[src/rtl/maindec_pkg.sv]
// Shared opcodes, FSM state encoding and datapath select codes for the multicycle MIPS main decoder.
package maindec_pkg;

  localparam logic [5:0] OP_RTYPE = 6'b000000;
  localparam logic [5:0] OP_J     = 6'b000010;
  localparam logic [5:0] OP_JAL   = 6'b000011;
  localparam logic [5:0] OP_BEQ   = 6'b000100;
  localparam logic [5:0] OP_BNE   = 6'b000101;
  localparam logic [5:0] OP_ADDI  = 6'b001000;
  localparam logic [5:0] OP_SLTI  = 6'b001010;
  localparam logic [5:0] OP_ANDI  = 6'b001100;
  localparam logic [5:0] OP_ORI   = 6'b001101;
  localparam logic [5:0] OP_LW    = 6'b100011;
  localparam logic [5:0] OP_SW    = 6'b101011;

  localparam logic [2:0] ALU_ADD   = 3'b000;
  localparam logic [2:0] ALU_SUB   = 3'b001;
  localparam logic [2:0] ALU_FUNCT = 3'b010;
  localparam logic [2:0] ALU_AND   = 3'b011;
  localparam logic [2:0] ALU_OR    = 3'b100;
  localparam logic [2:0] ALU_SLT   = 3'b101;

  localparam logic [1:0] SRCB_B    = 2'b00;
  localparam logic [1:0] SRCB_4    = 2'b01;
  localparam logic [1:0] SRCB_IMM  = 2'b10;
  localparam logic [1:0] SRCB_IMM2 = 2'b11;

  localparam logic [1:0] DST_RT  = 2'b00;
  localparam logic [1:0] DST_RD  = 2'b01;
  localparam logic [1:0] DST_R31 = 2'b10;

  localparam logic [1:0] M2R_ALU = 2'b00;
  localparam logic [1:0] M2R_MDR = 2'b01;
  localparam logic [1:0] M2R_PC  = 2'b10;

  localparam logic [1:0] PCS_ALU    = 2'b00;
  localparam logic [1:0] PCS_ALUOUT = 2'b01;
  localparam logic [1:0] PCS_JUMP   = 2'b10;
  localparam logic [1:0] PCS_EXC    = 2'b11;

  typedef enum logic [3:0] {
    S_FETCH, S_DECODE, S_MEMADR, S_MEMRD, S_MEMWB, S_MEMWR, S_EXEC,
    S_ALUWB, S_BRANCH, S_IMMEX, S_IMMWB, S_JUMP, S_JAL, S_TRAP
  } state_e;

  typedef struct packed {
    logic       pc_write;
    logic       branch;
    logic       branch_ne;
    logic       ir_write;
    logic       mem_read;
    logic       mem_write;
    logic       reg_write;
    logic       i_or_d;
    logic       alu_src_a;
    logic [1:0] alu_src_b;
    logic [2:0] alu_op;
    logic       ext_zero;
    logic [1:0] reg_dst;
    logic [1:0] mem_to_reg;
    logic [1:0] pc_src;
    logic       illegal_op;
  } ctl_t;

endpackage

[src/rtl/maindec_mc_mem_wait_ctr.sv]
// Memory wait-state counter shared by FETCH/MEMRD/MEMWR; o_done flags the final cycle of an access.
module mem_wait_ctr #(
  parameter int MEM_LAT = 0,
  parameter int CNT_W   = 4
) (
  input  logic i_clk,
  input  logic i_rst_n,
  input  logic i_clr,
  input  logic i_en,
  output logic o_done
);

  logic [CNT_W-1:0] r_cnt;

  always_ff @(posedge i_clk or negedge i_rst_n) begin
    if (!i_rst_n)   r_cnt <= '0;
    else if (i_clr) r_cnt <= '0;
    else if (i_en)  r_cnt <= r_cnt + 1'b1;
  end

  assign o_done = (r_cnt == CNT_W'(MEM_LAT));

endmodule

[src/rtl/maindec_mc.sv]
// Multicycle MIPS main control FSM with parametrised memory wait-states.
// Define MAINDEC_EXC_EN to trap unrecognised opcodes through a one-cycle TRAP state.
module maindec_mc
  import maindec_pkg::*;
#(
  parameter int MEM_LAT = 0,
  parameter int CNT_W   = 4
) (
  input  logic       i_clk,
  input  logic       i_rst_n,
  input  logic [5:0] i_op,
  output logic       o_pc_write,
  output logic       o_branch,
  output logic       o_branch_ne,
  output logic       o_ir_write,
  output logic       o_mem_read,
  output logic       o_mem_write,
  output logic       o_reg_write,
  output logic       o_i_or_d,
  output logic       o_alu_src_a,
  output logic [1:0] o_alu_src_b,
  output logic [2:0] o_alu_op,
  output logic       o_ext_zero,
  output logic [1:0] o_reg_dst,
  output logic [1:0] o_mem_to_reg,
  output logic [1:0] o_pc_src,
  output logic       o_illegal_op
);

  state_e r_state, w_next;
  ctl_t   w_ctl;
  logic   w_done, w_is_mem, w_clr;

  // Counter restarts whenever the FSM is about to leave its current state.
  assign w_is_mem = (r_state == S_FETCH) || (r_state == S_MEMRD) || (r_state == S_MEMWR);
  assign w_clr    = !w_is_mem || w_done;

  mem_wait_ctr #(.MEM_LAT(MEM_LAT), .CNT_W(CNT_W)) u_wait (
    .i_clk  (i_clk),
    .i_rst_n(i_rst_n),
    .i_clr  (w_clr),
    .i_en   (w_is_mem),
    .o_done (w_done)
  );

  always_ff @(posedge i_clk or negedge i_rst_n) begin
    if (!i_rst_n) r_state <= S_FETCH;
    else          r_state <= w_next;
  end

  always_comb begin
    w_next = S_FETCH;
    w_ctl  = '0;
    unique case (r_state)
      S_FETCH: begin
        w_ctl.mem_read  = 1'b1;
        w_ctl.alu_src_b = SRCB_4;
        w_ctl.alu_op    = ALU_ADD;
        w_ctl.ir_write  = w_done;
        w_ctl.pc_write  = w_done;
        w_next          = w_done ? S_DECODE : S_FETCH;
      end
      S_DECODE: begin
        w_ctl.alu_src_b = SRCB_IMM2;
        w_ctl.alu_op    = ALU_ADD;
        case (i_op)
          OP_LW, OP_SW:                     w_next = S_MEMADR;
          OP_RTYPE:                         w_next = S_EXEC;
          OP_BEQ, OP_BNE:                   w_next = S_BRANCH;
          OP_ADDI, OP_ANDI, OP_ORI, OP_SLTI: w_next = S_IMMEX;
          OP_J:                             w_next = S_JUMP;
          OP_JAL:                           w_next = S_JAL;
`ifdef MAINDEC_EXC_EN
          default:                          w_next = S_TRAP;
`else
          default:                          w_next = S_FETCH;
`endif
        endcase
      end
      S_MEMADR: begin
        w_ctl.alu_src_a = 1'b1;
        w_ctl.alu_src_b = SRCB_IMM;
        w_ctl.alu_op    = ALU_ADD;
        w_next          = (i_op == OP_LW) ? S_MEMRD : S_MEMWR;
      end
      S_MEMRD: begin
        w_ctl.i_or_d   = 1'b1;
        w_ctl.mem_read = 1'b1;
        w_next         = w_done ? S_MEMWB : S_MEMRD;
      end
      S_MEMWB: begin
        w_ctl.reg_write  = 1'b1;
        w_ctl.reg_dst    = DST_RT;
        w_ctl.mem_to_reg = M2R_MDR;
      end
      S_MEMWR: begin
        // Write strobe only on the last wait cycle so an aborted access never commits.
        w_ctl.i_or_d    = 1'b1;
        w_ctl.mem_write = w_done;
        w_next          = w_done ? S_FETCH : S_MEMWR;
      end
      S_EXEC: begin
        w_ctl.alu_src_a = 1'b1;
        w_ctl.alu_op    = ALU_FUNCT;
        w_next          = S_ALUWB;
      end
      S_ALUWB: begin
        w_ctl.reg_write = 1'b1;
        w_ctl.reg_dst   = DST_RD;
      end
      S_BRANCH: begin
        w_ctl.alu_src_a = 1'b1;
        w_ctl.alu_op    = ALU_SUB;
        w_ctl.pc_src    = PCS_ALUOUT;
        w_ctl.branch    = (i_op == OP_BEQ);
        w_ctl.branch_ne = (i_op == OP_BNE);
      end
      S_IMMEX: begin
        w_ctl.alu_src_a = 1'b1;
        w_ctl.alu_src_b = SRCB_IMM;
        w_next          = S_IMMWB;
        case (i_op)
          OP_ANDI: begin w_ctl.alu_op = ALU_AND; w_ctl.ext_zero = 1'b1; end
          OP_ORI:  begin w_ctl.alu_op = ALU_OR;  w_ctl.ext_zero = 1'b1; end
          OP_SLTI: w_ctl.alu_op = ALU_SLT;
          default: w_ctl.alu_op = ALU_ADD;
        endcase
      end
      S_IMMWB: begin
        w_ctl.reg_write = 1'b1;
        w_ctl.reg_dst   = DST_RT;
      end
      S_JUMP: begin
        w_ctl.pc_write = 1'b1;
        w_ctl.pc_src   = PCS_JUMP;
      end
      S_JAL: begin
        w_ctl.pc_write   = 1'b1;
        w_ctl.pc_src     = PCS_JUMP;
        w_ctl.reg_write  = 1'b1;
        w_ctl.reg_dst    = DST_R31;
        w_ctl.mem_to_reg = M2R_PC;
      end
`ifdef MAINDEC_EXC_EN
      S_TRAP: begin
        w_ctl.pc_write   = 1'b1;
        w_ctl.pc_src     = PCS_EXC;
        w_ctl.illegal_op = 1'b1;
      end
`endif
      default: w_next = S_FETCH;
    endcase
    if (!i_rst_n) w_ctl = '0;
  end

  assign o_pc_write   = w_ctl.pc_write;
  assign o_branch     = w_ctl.branch;
  assign o_branch_ne  = w_ctl.branch_ne;
  assign o_ir_write   = w_ctl.ir_write;
  assign o_mem_read   = w_ctl.mem_read;
  assign o_mem_write  = w_ctl.mem_write;
  assign o_reg_write  = w_ctl.reg_write;
  assign o_i_or_d     = w_ctl.i_or_d;
  assign o_alu_src_a  = w_ctl.alu_src_a;
  assign o_alu_src_b  = w_ctl.alu_src_b;
  assign o_alu_op     = w_ctl.alu_op;
  assign o_ext_zero   = w_ctl.ext_zero;
  assign o_reg_dst    = w_ctl.reg_dst;
  assign o_mem_to_reg = w_ctl.mem_to_reg;
  assign o_pc_src     = w_ctl.pc_src;
  assign o_illegal_op = w_ctl.illegal_op;

endmodule

[config.mk]
export PLATFORM = ihp-sg13g2
export DESIGN_NAME = maindec_mc
export DESIGN_NICKNAME = d
export VERILOG_FILES = /design/src/rtl/maindec_pkg.sv /design/src/rtl/maindec_mc_mem_wait_ctr.sv /design/src/rtl/maindec_mc.sv
export SDC_FILE = /design/constraint.sdc
export NUM_CORES = 1
export LEC_CHECK = 0
export BUFFER_PORTS_ARGS = -buffer_cell sg13g2_buf_2
export CAP_MARGIN = 20
export CORE_MARGIN = 24
export CORE_UTILIZATION = 36
export DETAILED_ROUTE_END_ITERATION = 16
export PLACE_DENSITY = 0.55
export SYNTH_ARGS = -nofsm -noshare
export SYNTH_HDL_FRONTEND = slang
export SYNTH_SLANG_ARGS = --single-unit
[constraint.sdc]
create_clock -name i_clk -period 1.7 [get_ports i_clk]
set_input_delay 0.085 -clock i_clk [delete_from_list [all_inputs] [get_ports i_clk]]
set_output_delay 0.085 -clock i_clk [all_outputs]
set_load 0.005 [all_outputs]
Word level (Yosys, flattened, before mapping)
Cells that the tools add are included.

storage, ports and cells
  register bits = 8
  bits of input ports = 8
  output and inout bits = 22
  logic and storage cells = 68

operators by class
  add/sub/neg operators = 1
  equal/unequal tests = 22
  mux-type cells = 25
  reduce and logical (&&, ||, !) cells = 18

operator list
  operator                                                          number
  4-bit case mux with 7 select lines                                1
  6-bit by 4-bit == test with 1-bit output (second input constant)  4
  4-bit case mux with 6 select lines                                1
  22-bit 2-to-1 mux                                                 1
  4-bit == test (second input constant)                             5
  3-bit case mux with 3 select lines                                2
  4-bit by 3-bit == test with 1-bit output (second input constant)  4
  2-bit OR reduction                                                7
  6-bit by 2-bit == test with 1-bit output (second input constant)  2
  6-bit by 3-bit == test with 1-bit output (second input constant)  2
  6-bit == test (second input constant)                             2
  2-bit case mux with 2 select lines                                3
  4-bit OR reduction                                                3
  1-bit 2-to-1 mux                                                  9
  3-bit 2-to-1 mux                                                  3
  4-bit by 2-bit == test with 1-bit output (second input constant)  2
  4-bit logical NOT                                                 2
  4-bit 2-to-1 mux                                                  2
  6-bit logical NOT                                                 1
  2-bit case mux with 3 select lines                                1
  4-bit by 1-bit adder with 4-bit output (second input constant)    1
  4-bit by 1-bit == test with 1-bit output (second input constant)  1
  1-bit logical OR                                                  3
  2-bit 2-to-1 mux                                                  1
  3 further kinds                                                   3

Longest topological paths before layout
  depth in word-level cells = 6
  mapped depth = 6
  gate-level depth less buffers = 4

By module
From an unflattened synthesis, not the netlist that was laid out.

second synthesis, totals
  cell total of the unflattened synthesis = 132
  area total of the unflattened synthesis = 1685.4 um^2

by module, submodules not included
  module        times used  cells each  area each (um^2)  sequential area each (um^2)
  maindec_mc    1           116         1364.2            196.0
  mem_wait_ctr  1           16          321.1             196.0

Worst setup path after synthesis
OpenSTA, ideal clock, no wires.

  path type = reg-to-reg
  from = register r_state[0]
  to = register u_wait.r_cnt[0]
  library setup time = 0.130 ns
  arrival time = 0.697 ns
  required time = 1.570 ns
  setup slack = 0.873 ns
  stages on the path, launching flop included = 6
  buffers on the path = 1
  clock period less this slack = 0.827 ns
  cells stage by stage = dfrbpq_1 buf_4 nand3b_1 o21ai_1 nand2b_1 nor3_1

on the way
  longest elaborated chain between the ends = 6
  elaborated cells between the ends (all ways) = 9
  classes of those cells = eq/ne (2); mux (1); reduce/logical (6)

ends and longest elaborated chain
  element                                                                        line                           text
  start, declared                                                                maindec_mc.sv:30               state_e r_state, w_next;
  start signal, assigned                                                         maindec_mc.sv:48               else r_state <= w_next;
  4-bit by 2-bit == test with 1-bit output or 4-bit logical NOT (tied branches)  maindec_mc.sv:35               assign w_is_mem = (r_state == S_FETCH) || (r_state == S_MEMRD) || (r_state == S_MEMWR);
  1-bit logical OR                                                               maindec_mc.sv:35
  1-bit logical OR *                                                             maindec_mc.sv:35
  1-bit logical NOT                                                              maindec_mc.sv:36               assign w_clr = !w_is_mem || w_done;
  1-bit logical OR                                                               maindec_mc.sv:36
  4-bit 2-to-1 mux or 2-bit nonzero test (tied branches)                         n/a
  end signal, assigned                                                           maindec_mc_mem_wait_ctr.sv:18  else if (i_en) r_cnt <= r_cnt + 1'b1;
  end, declared                                                                  maindec_mc_mem_wait_ctr.sv:13  logic [CNT_W-1:0] r_cnt;

Mark *: on every way between the ends. The rest lies on a longest branch, timed or not.
A chain may end at the register's enable or synchronous reset.

Final worst setup path
  from = register r_state[1]
  to = output port o_alu_src_a

on the way
  longest elaborated chain between the ends = 4
  elaborated cells between the ends (all ways) = 7
  classes of those cells = eq/ne (4); mux (2); reduce/logical (1)

ends and longest elaborated chain
  element                                      line               text
  4-bit == test, or another cell as far along  maindec_mc.sv:54   unique case (r_state)
  4-bit OR reduction (no source line) *        n/a
  1-bit 2-to-1 mux *                           maindec_mc.sv:54
  22-bit 2-to-1 mux *                          maindec_mc.sv:153  if (!i_rst_n) w_ctl = '0;
  end, declared                                maindec_mc.sv:20   output logic o_alu_src_a,

Marks and branches as above.

==> metrics <==
status complete, no violations; # clock sinks 8; Tcrit/Tclk final approximately 72%; total grt overflow 0; Initial Util approximately 39%; Die Wd between 100 and 150 um; WP data required around 1600 ps; Net Count, Synth 133; area of the die roughly 13,000 um^2; Rel. slew slack between 80% and 90%; vias in the first global route roughly 940; proportion of layout cells with a drive suffix above 1 a little under a quarter; commonest non-fill, non-tap cell in the layout buf_2; # diodes 0; Gate power share just under 50%; CP arrival ~1100 ps; core area 3950 um^2; Placed Instances about 150; Hold Path Class in2reg; worst path bufs/invs 2; part of the power in registers 40.8%; P_int 499 uW; Reg2Reg Depth 5; Power, Total 802 uW; clock insertion delay at the later pin of the skew report 160 ps; worst r2r src r_state[1]$_DFF_PN0_; ANT nets after route 0; Routed WL 3780 um; CP max-delay cell dfrbpq_1; crit-path max FO 8; Avg Cell Area, Syn roughly 12 um^2; Leak between 0.1 and 0.15 uW; FMAX around 810 MHz; Area Overhead vs Synth 13.9%; min-delay src i_op[4]; H-tree levels 1; switch share 37.7%; Worst Tran Pin Value between 300 and 400 ps; Rows 16; element type at the critical path end output port; number of vias per cell about 6.1; # nets final between 150 and 200; total CTS buffers 3; 1st-iter DRT viols 72; part of the Yosys area used for sequential elements between 20% and 30%; worst setup path start r_state[1]$_DFF_PN0_; I/O Pins 30; Die Y 113 um; clock skew approximately 13 ps; Max rail drop VDD 3670 uV; Pre-antenna DRT Iters 4; # setup viols final 0; clock share of power under 10%; TNS Setup 0 ps; Clk pin slew, worst setup/hold paths 60 ps; root buf cell buf_2; dpl hpwl around 3100 um; crit-path leading delay family simple AND/OR/NAND/NOR gates; Overall Global Routing Usage 4.24%; fill count about 270; Syn Inst Count ~130; routed wl Metal3 roughly 1700 um; pre-CTS WS approximately 680 ps; max-cap viol count 0; Post-Synthesis Cell Area approximately 1500 um^2; stages on the worst setup path 6; Vias about 940; Hold Slack 186 ps; worst setup margin between 400 and 500 ps; switching power about 300 uW; initial antenna violation count 0; Max Slew Vio Count 0; Final Hold Violating Endpoints 0; largest net degree at the start of global routing 9; max incr delay on CP between 200 and 250 ps; CTS max path bufs 2; worst r2r dst r_state[2]$_DFF_PN0_; port bufs 28; unrepaired setup endpoints after global routing no; top layer in use Metal4; Syn. warnings 1; critical path class reg2out; CTS Hold Buffers Added 0; DRC violations left 0; worst setup path endpoint o_alu_src_a; Metal4 routed WL 40 um; number of gates resized after cts 0; wire per inst 24.6 um; critical-path cell list buf_1 > nor2b_1 > nand2b_1 > o21ai_1 > and2_1 > buf_2; r2r setup slk approximately 620 ps; post-route insts no fill approximately 150; Metal2 wire length between 2000 and 2500 um; first-pass GRT wire length approximately 6000 um; PwrDens 458 nW/um^2; Final GP Congestion between 0.4 and 0.5; min cycle time layout 1230 ps; post-CTS setup buffer count 0; Well-Tap Cells 0; Synth cell types 31; Critical Path Start Type flip-flop; CTS tree built; pins over their fanout limit 0; Synth Register Bits 8; most frequent cells in the layout buf_2 (31), o21ai_1 (11), nor2_1 (10), nor3_1 (10)
[layer usage]
layer	track usage [%]	vias to the layer above
Metal1	-	496
Metal2	10.7	432
Metal3	6.77	8
Metal4	0	0
Metal5	0	-
[cells in the mapped netlist, drive strengths merged]
cell type  count  area [um^2]
tielo          1         7.26
xor2           4         58.1
and4           1         14.5
nand2          9         68.9
and2           3         27.2
dfrbpq         8          392
nor3          10         90.7
inv            6         34.5
nor2b          8         72.6
nand2b         8         78.0
xnor2          2         29.0
or3            1         12.7
nor2          11         83.5
a22oi          4         43.4
buf           10          125
nor4           7         87.1
a21oi          7         63.5
nand3          6         54.4
or2            2         18.1
or4            2         29.0
nand3b         3         38.1
o21ai         11         99.8
nand4          1         10.9
[registers in the layout (all words and copies together) (netlist names)]
register      cells
u_wait.r_cnt      4
r_state           4
[kinds of logic after synthesis]
kind of cell	share of synthesized area, %
AO/OA/AOI/OAI	13.4
XOR/XNOR	5.66
buffers and inverters	10.4
flip-flops	25.5
other	0.472
AND/OR/NAND/NOR	44.6
[worst min path at each step]
stage                                      end  slack (ps)  depth (start not counted)
after floorplan           r_state[0]$_DFF_PN0_         180                          0
after global placement    r_state[3]$_DFF_PN0_         300                          2
after detailed placement  r_state[3]$_DFF_PN0_         300                          2
after CTS                 r_state[1]$_DFF_PN0_         180                          4
after global routing      r_state[1]$_DFF_PN0_         200                          4
final                     r_state[1]$_DFF_PN0_         190                          4
[final cells by class]
| type | instances | area, um^2 | share of cell area, % |
|---|---|---|---|
| multi-input cells | 100 | 980 | 55.9 |
| inverters | 6 | 34.5 | 1.97 |
| clock buffers | 3 | 27.2 | 1.55 |
| tie cells | 1 | 7.26 | 0.414 |
| repair buffers | 36 | 312 | 17.8 |
| flip-flops and latches | 8 | 392 | 22.4 |
[power groups by stage]
stage	Sequential (uW)	Clock [uW]	Combinational, uW
global route	330	90.9	445
global placement	331	0	393
CTS	327	80.5	395
detailed placement	331	0	392
finish	327	77.8	397
floorplan	315	0	315
[through the flow]
stage                     util, %  instance area, um^2
after global placement       43.7                 1730
after global routing         44.4                 1750
after CTS                    44.4                 1750
final                        44.4                 1750
after detailed placement     43.7                 1730
after floorplan                 -                 1540
[worst register-to-register path: stages (launching register included)]
cell	delay, ps
dfrbpq_1	230
buf_1	190
nor2b_1	220
nor2b_1	170
a22oi_1	70
o21ai_1	60
Note: power is estimated with default switching activity, not from simulation.
